--- config.mk ---
export PLATFORM = ihp-sg13g2
export DESIGN_NAME = gate_exerciser
export DESIGN_NICKNAME = d
export VERILOG_FILES = /design/src/rtl/gate_pkg.sv /design/src/rtl/gate_exerciser_sync.sv /design/src/rtl/gate_exerciser.sv
export SDC_FILE = /design/constraint.sdc
export NUM_CORES = 1
export LEC_CHECK = 0
export ABC_AREA = 1
export BUFFER_PORTS_ARGS = -buffer_cell sg13g2_buf_4
export CAP_MARGIN = 20
export CELL_PAD_IN_SITES_DETAIL_PLACEMENT = 1
export CELL_PAD_IN_SITES_GLOBAL_PLACEMENT = 1
export CORE_MARGIN = 22
export CORE_UTILIZATION = 45
export CTS_CLUSTER_DIAMETER = 200
export CTS_CLUSTER_SIZE = 7
export DETAILED_ROUTE_END_ITERATION = 10
export HOLD_SLACK_MARGIN = 0.1
export PLACE_DENSITY_LB_ADDON = 0.1
export SLEW_MARGIN = 20
export SYNTH_ARGS = -nofsm -noshare
export SYNTH_HDL_FRONTEND = slang
export SYNTH_SLANG_ARGS = --single-unit
--- constraint.sdc ---
create_clock -name clk -period 1 [get_ports clk]
set_input_delay 0.2 -clock clk [delete_from_list [all_inputs] [get_ports clk]]
set_output_delay 0.2 -clock clk [all_outputs]
set_load 0.01 [all_outputs]
--- src/rtl/gate_pkg.sv ---
// gate_pkg: function-select codes, FSM encoding and the expected-output helper shared by gate_exerciser.
package gate_pkg;
  localparam logic [1:0] FUNC_OR  = 2'd0;
  localparam logic [1:0] FUNC_AND = 2'd1;
  localparam logic [1:0] FUNC_XOR = 2'd2;
  localparam logic [1:0] FUNC_NOR = 2'd3;
  typedef enum logic [1:0] {IDLE = 2'd0, SETTLE = 2'd1, SAMPLE = 2'd2, DONE = 2'd3} state_e;
  function automatic logic gate_expect(input logic [1:0] func, input logic a, input logic b);
    return func == FUNC_OR  ? a | b :
           func == FUNC_AND ? a & b :
           func == FUNC_XOR ? a ^ b : ~(a | b);
  endfunction
endpackage

--- src/rtl/gate_exerciser_sync.sv ---
// sync_bit: STAGES-deep flop chain bringing an asynchronous bit into the clk domain.
module sync_bit #(
  parameter int STAGES = 2
) (
  input  logic clk,
  input  logic rst_n,
  input  logic d_i,
  output logic q_o
);
  logic [STAGES-1:0] sync_q;
  always_ff @(posedge clk)
    sync_q <= !rst_n ? '0 : {sync_q[STAGES-2:0], d_i};
  assign q_o = sync_q[STAGES-1];
endmodule

--- src/rtl/gate_exerciser.sv ---
// gate_exerciser: walks a two-input gate through its truth table and reports per-vector mismatches.
// Define ERR_COUNT_EN to add a saturating lifetime mismatch counter on err_cnt.
module gate_exerciser
  import gate_pkg::*;
#(
  parameter int SETTLE_CYCLES = 4,
  parameter int SYNC_STAGES   = 2
) (
  input  logic       clk,
  input  logic       rst_n,
  input  logic       start,
  input  logic [1:0] func_sel,
  output logic       drv_a,
  output logic       drv_b,
  input  logic       gate_c,
  output logic       busy,
  output logic       done,
  output logic       pass,
  output logic [3:0] fail_vec
`ifdef ERR_COUNT_EN
  ,
  output logic [7:0] err_cnt
`endif
);
  state_e     state_q;
  logic [1:0] idx_q;
  logic [1:0] func_q;
  logic [7:0] cnt_q;
  logic       c_s;
  logic       miss;
  sync_bit #(.STAGES(SYNC_STAGES)) u_sync (
    .clk  (clk),
    .rst_n(rst_n),
    .d_i  (gate_c),
    .q_o  (c_s)
  );
  assign miss = c_s != gate_expect(func_q, idx_q[1], idx_q[0]);
  always_ff @(posedge clk) begin
    if (!rst_n) begin
      state_q  <= IDLE;
      idx_q    <= '0;
      func_q   <= '0;
      cnt_q    <= '0;
      drv_a    <= 1'b0;
      drv_b    <= 1'b0;
      busy     <= 1'b0;
      done     <= 1'b0;
      pass     <= 1'b0;
      fail_vec <= '0;
    end else begin
      done <= 1'b0;
      case (state_q)
        IDLE: if (start) begin
          state_q        <= SETTLE;
          idx_q          <= '0;
          cnt_q          <= '0;
          fail_vec       <= '0;
          pass           <= 1'b0;
          func_q         <= func_sel;
          {drv_a, drv_b} <= 2'b00;
          busy           <= 1'b1;
        end
        SETTLE: begin
          cnt_q <= cnt_q + 8'd1;
          if (cnt_q == 8'(SETTLE_CYCLES - 1)) state_q <= SAMPLE;
        end
        SAMPLE: begin
          fail_vec[idx_q] <= miss;
          if (idx_q == 2'd3) begin
            // pass must see this final vector's result, which is not in fail_vec yet
            state_q        <= DONE;
            done           <= 1'b1;
            pass           <= ~(|fail_vec[2:0] | miss);
            busy           <= 1'b0;
            {drv_a, drv_b} <= 2'b00;
          end else begin
            state_q        <= SETTLE;
            idx_q          <= idx_q + 2'd1;
            {drv_a, drv_b} <= idx_q + 2'd1;
            cnt_q          <= '0;
          end
        end
        DONE: state_q <= IDLE;
      endcase
    end
  end
`ifdef ERR_COUNT_EN
  always_ff @(posedge clk)
    if (!rst_n) err_cnt <= '0;
    else if (state_q == SAMPLE && miss && err_cnt != 8'hFF) err_cnt <= err_cnt + 8'd1;
`endif
endmodule

==> flow_summary.ini, run 1 <==
[timing]
relative_slew_margins = 0.920
final.period_utilization = 0.951
timing.clock.skew_ns = 0.00538
post-route-worst-setup-slack_ns = 0.0495
setup_repair_after_global_routing_missed_its_margin = true
maxSlewViolCount = 0
post-route-min-period_ns = 0.951
tightestPinTransition_ns = 0.201
final-hold-violation-count = 0
totalNegativeSetupSlack_ns = 0
clock.fmax_ghz = 1.05
setup-violations-final = 0
fanout_violations = 0

[run]
cap_viol_max_count = 0

[clock_network]
clkSlewWorstSetupHoldPaths_ns = 0.05
cts_sinks = 25
clockBufferDepth = 2
clock_tree.htree_level_count = 2
clk_latency_ns = 0.20
cts_tree = done
cts_buffers = 5
cts_root_buffer = buf_4

[floorplanning]
tapCellCount = 0
boundaryPins = 15
floorplan.rows = 18
floorplan.core_area_sq_um = 4770
die_width_um = 115
dieArea_sq_um = 13100
start_util = 0.469
die_h_um = 115

[placement]
gp_routability_congestion = 0.485
io_buffers = 14
dp_slack_ns = -0.0335
placedCellCount = 194
dpl.hpwl_um = 3200

[global_routing]
grt_max_degree = 8
grt_remaining_overflow = 0
number_of_global_route_vias_before_repair = 1186
overall_track_demand_over_capacity_in_global_routing = 0.0484
grt_antenna_before_repair = 0
grt_first_pass_wirelength_um = 6850

[critical_path]
critical_path_peak_fanout = 3
critical_path.slowest_cell = dfrbpq_2
timing.setup.critical_path_class = register to register
cp.buffers_inverters = 1
critPathLaunchType = register
timing.critical_path.arrival_ns = 1.04
worstPathCellList = inv_4 -> nor2_2 -> nand2_2 -> nand2_2 -> nand2_2 -> nor3_2 -> and2_1 -> nor3_2
required_ns = 1.09
timing.critical_path.slowest_cell_delay_ns = 0.20
kind_of_capture_point_of_the_worst_setup_path = register
cp_top_family = simple AND/OR/NAND/NOR gates
cp_common_cell = nand2_2

[logic_synthesis]
fraction_of_the_yosys_area_taken_by_sequential_cells = 0.547
synth_cell_type_count = 19
ys.flop_type = dfrbpq_1
mappedNetlistArea_sq_um = 2240
avgSynthCellArea_sq_um = 14.9
syn-instance-count = 150
synthesis.yosys.warnings = 1
ys_seq_elements = 25

[power_and_ir_drop]
total_leakage_power_nw = 111
vdd.ir_drop.worst_mv = 7.47
power.density_nw_per_um2 = 709

[route]
dr_total_vias = 1074
drt_iter0_drc = 32
number_of_detailed_route_iterations_in_the_first_pass = 4
final_antenna_net_count = 0
vias_per_cell = 5.16
drc = 0
routed_wire_length_per_instance_um = 19.8
postRouteWirelength_um = 4120

[run_status]
outcome = completed

[cells_and_area]
drive_gt1_frac = 0.188
layout-area-overhead-vs-synth_pct = 26.3
n_antenna_cell = 0
final.fill_count = 341
fin_nets = 213
multi_input_area_sq_um = 895
finalNonFillerCells = 208
seq_area_sq_um = 1230

[worst_hold_path]
holdCritPathClass = input port to register
layout by cell type (no fill, tap or decap):
master and count:
dfrbpq_2 2, nor3_1 8, tiehi 25, nand2_2 6
nor2b_2 1, inv_4 1, o21ai_1 7, nor2_2 4
nor4_1 1, a21oi_1 15, nand4_1 2, buf_4 19
buf_2 1, nand3_1 11, nand2_1 23, and2_1 1
inv_1 24, nor2_1 15, nor2b_1 2, buf_1 12
nor3_2 4, dfrbpq_1 23, inv_2 1
layout make-up:
cell class / instances / share of cell area
inverter: 23 / 0.0469
clock buffer: 5 / 0.0257
sequential: 25 / 0.435
timing repair buffer: 27 / 0.106
clock inverter: 3 / 0.00578
multi-input combinational: 100 / 0.317
tie: 25 / 0.0642
path summary, 6_finish.rpt:
kind	startpoint	end	slack, ns	cells after the start
worst min-delay path	gate_c	u_sync.sync_q[0]$_SDFF_PN0_	0.15	3
worst max register to register	state_q[1]$_SDFFE_PN0P_	cnt_q[6]$_SDFFE_PN0P_	0.05	8
worst max-delay path	state_q[1]$_SDFFE_PN0P_	cnt_q[6]$_SDFFE_PN0P_	0.05	8
worst min register to register	u_sync.sync_q[0]$_SDFF_PN0_	u_sync.sync_q[1]$_SDFF_PN0_	0.26	2
cell usage after synthesis, types with 2 or more instances:
| library cell | n | share of area |
|---|---|---|
| nor2_1 | 17 | 0.055 |
| dfrbpq_1 | 25 | 0.55 |
| nor3_2 | 3 | 0.022 |
| nand2_2 | 3 | 0.015 |
| nand2_1 | 26 | 0.084 |
| nor2b_1 | 3 | 0.012 |
| nand3_1 | 11 | 0.045 |
| nor2_2 | 2 | 0.0097 |
| nand4_1 | 2 | 0.0097 |
| o21ai_1 | 7 | 0.028 |
| nor3_1 | 9 | 0.036 |
| a21oi_1 | 15 | 0.061 |
| inv_1 | 21 | 0.051 |
sequential cells by signal, summed over array words and instances, names as in the netlist:
signal         cells
fail_vec           4
done               1
u_sync.sync_q      2
busy               1
func_q             2
drv_b              1
idx_q              2
pass               1
drv_a              1
cnt_q              8
state_q            2
worst min-delay path, stage by stage:
cell     delay (ns)
buf_4          0.06
nand2_1        0.03
inv_1          0.02
cell families (layout without fill, tap and decap cells):
| logic type | Yosys count | count (layout) | synth area share |
|---|---|---|---|
| compound gates | 22 | 22 | 0.0892 |
| buf+inv | 24 | 58 | 0.0624 |
| flops | 25 | 25 | 0.547 |
| other cells | 1 | 25 | 0.00324 |
| simple gates | 78 | 78 | 0.298 |
per-stage QoR:
stage	hold WS, ns	total power [mW]	area, sq um	utilization
floorplan	0.241	1.53	2410	-
global placement	0.244	1.58	2660	0.558
detailed placement	0.255	1.59	2660	0.558
CTS	0.142	2.01	2770	0.580
global route	0.136	2.07	2830	0.592
finish	0.146	2.00	2830	0.592
per-layer routing:
layer,vias to the layer above,routed length [um],global-route usage
Metal5,-,0,0
Metal4,0,60,0.000760
Metal3,12,1910,0.0761
Metal2,468,2150,0.123
Metal1,594,-,-
power by group:
part	total, mW	internal [mW]	switching, mW
clock network	0.415	0.194	0.221
registers	1.42	1.40	0.0180
logic	0.172	0.0622	0.110
what timing repair did:
item | in CTS | in global routing
pin swaps | 1 | 4
gates cloned | 0 | 0
hold buffers | 0 | 0
resized for setup | 2 | 7
setup endpoints to repair | 3 | 10
setup buffers | 1 | 5
Power figures use the tool's default switching activity.
==> run 2: changes to the inputs <==
--- a/config.mk
+++ b/config.mk
@@ -9,13 +9,11 @@
 export BUFFER_PORTS_ARGS = -buffer_cell sg13g2_buf_4
 export CAP_MARGIN = 20
-export CELL_PAD_IN_SITES_DETAIL_PLACEMENT = 1
-export CELL_PAD_IN_SITES_GLOBAL_PLACEMENT = 1
 export CORE_MARGIN = 22
-export CORE_UTILIZATION = 45
+export CORE_UTILIZATION = 55
 export CTS_CLUSTER_DIAMETER = 200
 export CTS_CLUSTER_SIZE = 7
 export DETAILED_ROUTE_END_ITERATION = 10
 export HOLD_SLACK_MARGIN = 0.1
-export PLACE_DENSITY_LB_ADDON = 0.1
+export PLACE_DENSITY = 0.78
 export SLEW_MARGIN = 20
 export SYNTH_ARGS = -nofsm -noshare
==> constraint.sdc (replaced) <==
create_clock -name clk -period 1 [get_ports clk]
set_input_delay 0.05 -clock clk [delete_from_list [all_inputs] [get_ports clk]]
set_output_delay 0.05 -clock clk [all_outputs]
set_load 0.01 [all_outputs]
==> flow_summary.ini, run 2 (synthesized netlist as in run 1, its figures left out) <==
[global_routing]
grt_antenna_before_repair = 0
number_of_global_route_vias_before_repair = 1111
grt_max_degree = 8
overall_track_demand_over_capacity_in_global_routing = 0.0518
grt_first_pass_wirelength_um = 6310
grt_remaining_overflow = 0

[timing]
maxSlewViolCount = 0
post-route-min-period_ns = 0.966
final-hold-violation-count = 0
setup-violations-final = 0
setup_repair_after_global_routing_missed_its_margin = true
tightestPinTransition_ns = 0.184
timing.clock.skew_ns = 0.00781
final.period_utilization = 0.966
fanout_violations = 0
relative_slew_margins = 0.926
clock.fmax_ghz = 1.04
post-route-worst-setup-slack_ns = 0.0339

[clock_network]
cts_root_buffer = buf_2
clk_latency_ns = 0.21
clock_tree.htree_level_count = 2
clockBufferDepth = 2
clkSlewWorstSetupHoldPaths_ns = 0.07
cts_sinks = 25
cts_buffers = 5
cts_tree = done

[route]
route.layer.metal2.wl_um = 1940
metal4WireLength_um = 160
vias_per_cell = 5.21
number_of_detailed_route_iterations_in_the_first_pass = 4
drc = 0
routed_wire_length_per_instance_um = 17.9
routed-wl-metal3_um = 1700
drt_iter0_drc = 57
dr_total_vias = 1105
final_antenna_net_count = 0
postRouteWirelength_um = 3800

[cells_and_area]
most-common-layout-cells = tiehi (25), nand2_1 (24), inv_1 (23)
finalNonFillerCells = 212
largest_register_ff_count = 8
drive_gt1_frac = 0.189
n_antenna_cell = 0
largestRegisters = cnt_q x8, fail_vec x4
layout.cell_area.non_filler_sq_um = 2870
largest_reg_by_ff_count = cnt_q
fin_nets = 217
layout-area-overhead-vs-synth_pct = 28.2
layout_commonest_cell = tiehi

[worst_hold_path]
holdCritStartpoint = start
whs_path_depth = 4
holdPathEnd = cnt_q[7]$_SDFFE_PN0P_
holdCritPathClass = input port to register

[floorplanning]
floorplan.rows = 16
die_h_um = 108
boundaryPins = 15
die_width_um = 108
tapCellCount = 0
dieArea_sq_um = 11600
start_util = 0.584
floorplan.core_area_sq_um = 3830

[critical_path]
critical_path_peak_fanout = 4
timing.rr.end = cnt_q[6]$_SDFFE_PN0P_
required_ns = 1.10
ff2ff_setup_slack_ns = 0.03
reg2reg_depth = 8
timing.setup.critical_path_class = register to register
timing.critical_path.arrival_ns = 1.06
reg2reg_from = state_q[1]$_SDFFE_PN0P_
cp-startpoint = state_q[1]$_SDFFE_PN0P_
critPathLaunchType = register
kind_of_capture_point_of_the_worst_setup_path = register

[placement]
io_buffers = 14
placedCellCount = 193
gp_routability_congestion = 0.507
dpl.hpwl_um = 2980
place_area_sq_um = 2660
dp_slack_ns = 0.00915

[run]
cap_viol_max_count = 0

[run_status]
outcome = completed

[power_and_ir_drop]
total_leakage_power_nw = 75.7
power.density_nw_per_um2 = 660
vdd.ir_drop.worst_mv = 6.47
-- run 2: worst max-delay path, stage by stage, from the launching register on --
cell and delay [ns]:
dfrbpq_2 0.22, inv_4 0.04, nor2_2 0.10, nand2_2 0.08, nand2_2 0.06, nand2_2 0.07
nor3_2 0.13, and2_1 0.12, nor3_2 0.04
-- run 2: how the worst max path moves through the flow --
stage                                  to  slack (ns)  cells past startpoint
floorplan           cnt_q[6]$_SDFFE_PN0P_        0.12                      8
global placement        pass$_SDFFE_PN0P_        0.01                      8
detailed placement  cnt_q[3]$_SDFFE_PN0P_       0.009                      8
CTS                 cnt_q[3]$_SDFFE_PN0P_        0.03                      8
global route        cnt_q[3]$_SDFFE_PN0P_       -0.04                      8
finish              cnt_q[6]$_SDFFE_PN0P_        0.03                      8
-- run 2: per-layer routing --
| layer | vias up | part of all wire | GRT usage |
|---|---|---|---|
| Metal2 | 469 | 0.51 | 0.133 |
| Metal3 | 35 | 0.45 | 0.0812 |
| Metal5 | - | 0 | 0 |
| Metal4 | 0 | 0.042 | 0 |
| Metal1 | 601 | - | - |
-- run 2: metrics by stage --
step	setup TNS (ns)	power [mW]	hold WS, ns	util
global route	-0.145	1.96	0.152	0.749
detailed placement	0	1.59	0.200	0.694
finish	0	1.89	0.141	0.749
global placement	0	1.58	0.198	0.694
CTS	0	1.89	0.130	0.727
floorplan	0	1.53	0.133	-
-- run 2: cell type report --
| type | instances | area, sq um |
|---|---|---|
| Clock buffer | 5 | 45.4 |
| Clock inverter | 3 | 16.3 |
| Fill cell | 172 | 963 |
| Inverter | 23 | 134 |
| Multi-Input combinational cell | 100 | 891 |
| Sequential cell | 25 | 1230 |
| Tie cell | 25 | 181 |
| Timing Repair Buffer | 31 | 370 |
-- run 2: timing repair --
action                                  CTS  global route
resized for setup                         1             9
hold buffers                              4             0
setup buffers                             0             7
pin swaps                                 0             5
endpoints found under the setup margin    2            11
endpoints found under the hold margin     8             0
-- run 2: power breakdown --
part / total [mW] / internal, mW / switching [mW]
registers: 1.41 / 1.39 / 0.0183
clock network: 0.309 / 0.109 / 0.200
logic: 0.175 / 0.0705 / 0.104
total: 1.89 / 1.57 / 0.322
==> run 3: changes to the inputs <==
- CTS_BUF_LIST: unset -> sg13g2_buf_4 sg13g2_buf_8
- HOLD_SLACK_MARGIN: 0.1 -> unset
==> flow_summary.ini, run 3 (synthesized netlist as in run 1, its figures left out) <==
[timing]
relative_slew_margins = 0.927
maxSlewViolCount = 0
post-route-worst-setup-slack_ns = 0.0401
setup_repair_after_global_routing_missed_its_margin = true
tightestPinTransition_ns = 0.182
fanout_violations = 0
final.period_utilization = 0.960
clock.fmax_ghz = 1.04
setup-violations-final = 0
post-route-min-period_ns = 0.960
timing.clock.skew_ns = 0.00561
final-hold-violation-count = 0

[placement]
io_buffers = 14
dpl.hpwl_um = 2980
dp_slack_ns = 0.00915
gp_routability_congestion = 0.507

[global_routing]
grt_most_used_layer = Metal2
grt_remaining_overflow = 0
grt_max_degree = 8
number_of_global_route_vias_before_repair = 1097
overall_track_demand_over_capacity_in_global_routing = 0.0507
grt_first_pass_wirelength_um = 6160
global_route.usage.metal4 = 0
gr-usage-metal2 = 0.125
grt_antenna_before_repair = 0
routing_usage_on_metal3 = 0.0828

[floorplanning]
start_util = 0.584
dieArea_sq_um = 11600
boundaryPins = 15
floorplan.rows = 16
tapCellCount = 0
die_width_um = 108
floorplan.core_area_sq_um = 3830
die_h_um = 108

[cells_and_area]
drive_gt1_frac = 0.177
largest_register_ff_count = 8
layout_commonest_cell = tiehi
largest_reg_by_ff_count = cnt_q
layout-area-overhead-vs-synth_pct = 26.8
most-common-layout-cells = tiehi (25), nand2_1 (24), inv_1 (23), dfrbpq_1 (23), buf_4 (20)
layout.core_utilization = 0.741
final.fill_count = 171
n_antenna_cell = 0
fin_nets = 214
largestRegisters = cnt_q x8, fail_vec x4

[critical_path]
reg2reg_from = state_q[1]$_SDFFE_PN0P_
timing.critical_path.slowest_cell_delay_ns = 0.21
cp_common_cell = nand2_2
timing.setup.critical_path_class = register to register
required_ns = 1.08
cp_top_family = simple AND/OR/NAND/NOR gates
cp.buffers_inverters = 1
kind_of_capture_point_of_the_worst_setup_path = register
ff2ff_setup_slack_ns = 0.04
reg2reg_depth = 8
worstPathCellList = inv_4 -> nor2_2 -> nand2_2 -> nand2_2 -> nand2_2 -> nor3_2 -> and2_1 -> nor3_2
critical_path_peak_fanout = 4
critPathLaunchType = register
critical_path.slowest_cell = dfrbpq_2
timing.rr.end = cnt_q[6]$_SDFFE_PN0P_
timing.critical_path.arrival_ns = 1.04

[worst_hold_path]
whs_path_depth = 3
holdCritStartpoint = rst_n
holdPathEnd = func_q[1]$_SDFFE_PN0P_
holdCritPathClass = input port to register

[clock_network]
cts_buffers = 5
clkSlewWorstSetupHoldPaths_ns = 0.04
cts_root_buffer = buf_4
clk_latency_ns = 0.20
clock_tree.htree_level_count = 2
cts_tree = done
clockBufferDepth = 2
cts_sinks = 25

[route]
drt_iter0_drc = 62
number_of_detailed_route_iterations_in_the_first_pass = 4
vias_per_cell = 5.25
final_antenna_net_count = 0
dr_total_vias = 1097
drc = 0
postRouteWirelength_um = 3750
routed_wire_length_per_instance_um = 17.9

[power_and_ir_drop]
total_leakage_power_nw = 77.8
power.density_nw_per_um2 = 699
vdd.ir_drop.worst_mv = 6.52

[run_status]
outcome = completed

[run]
cap_viol_max_count = 0
## run 3: per-stage QoR
stage / power, mW / TNS, ns / hold WS [ns] / cell area [sq um] / instances
finish: 1.98 / 0 / 0.0287 / 2840 / 209
global route: 2.06 / -0.121 / 0.0229 / 2840 / 209
CTS: 1.99 / 0 / 0.0223 / 2770 / 202
detailed placement: 1.59 / 0 / 0.200 / 2660 / 193
global placement: 1.58 / 0 / 0.198 / 2660 / 193
floorplan: 1.53 / 0 / 0.133 / 2410 / 174
## run 3: repair_timing
item,4_1_cts,5_1_grt
hold buffers,1,0
resized for setup,1,6
setup buffers,0,7
endpoints found under the setup margin,2,10
pin swaps,0,5
hold endpoints to repair,1,0
## run 3: tightest hold or removal path, stage by stage
cell	delay (ns)
buf_4	0.07
o21ai_1	0.04
a21oi_1	0.03
## run 3: power breakdown
group | switching, mW | internal [mW] | total (mW)
registers | 0.0183 | 1.40 | 1.42
clock network | 0.206 | 0.193 | 0.400
logic | 0.103 | 0.0639 | 0.167
total | 0.327 | 1.66 | 1.98
## run 3: layer usage
layer   up-vias  wire length, um  share of wire
Metal1      597                -              -
Metal2      472             1920           0.51
Metal3       28             1700           0.45
Metal4        0              127          0.034
Metal5        -                0              0
## run 3: layout make-up
class	count	area (sq um)	area share
Clock buffer	5	72.6	0.0256
Tie cell	25	181	0.0639
Clock inverter	3	16.3	0.00575
Multi-Input combinational cell	100	884	0.311
Timing Repair Buffer	28	321	0.113
Inverter	23	134	0.0473
Sequential cell	25	1230	0.433
## run 3: worst max path at each step
stage | startpoint | to | slack, ns | cells past startpoint
after floorplan | state_q[1]$_SDFFE_PN0P_ | cnt_q[6]$_SDFFE_PN0P_ | 0.12 | 8
after global placement | state_q[1]$_SDFFE_PN0P_ | pass$_SDFFE_PN0P_ | 0.01 | 8
after detailed placement | state_q[1]$_SDFFE_PN0P_ | cnt_q[3]$_SDFFE_PN0P_ | 0.009 | 8
after CTS | state_q[1]$_SDFFE_PN0P_ | cnt_q[3]$_SDFFE_PN0P_ | 0.03 | 8
after global routing | state_q[1]$_SDFFE_PN0P_ | cnt_q[3]$_SDFFE_PN0P_ | -0.04 | 8
final | state_q[1]$_SDFFE_PN0P_ | cnt_q[6]$_SDFFE_PN0P_ | 0.04 | 8
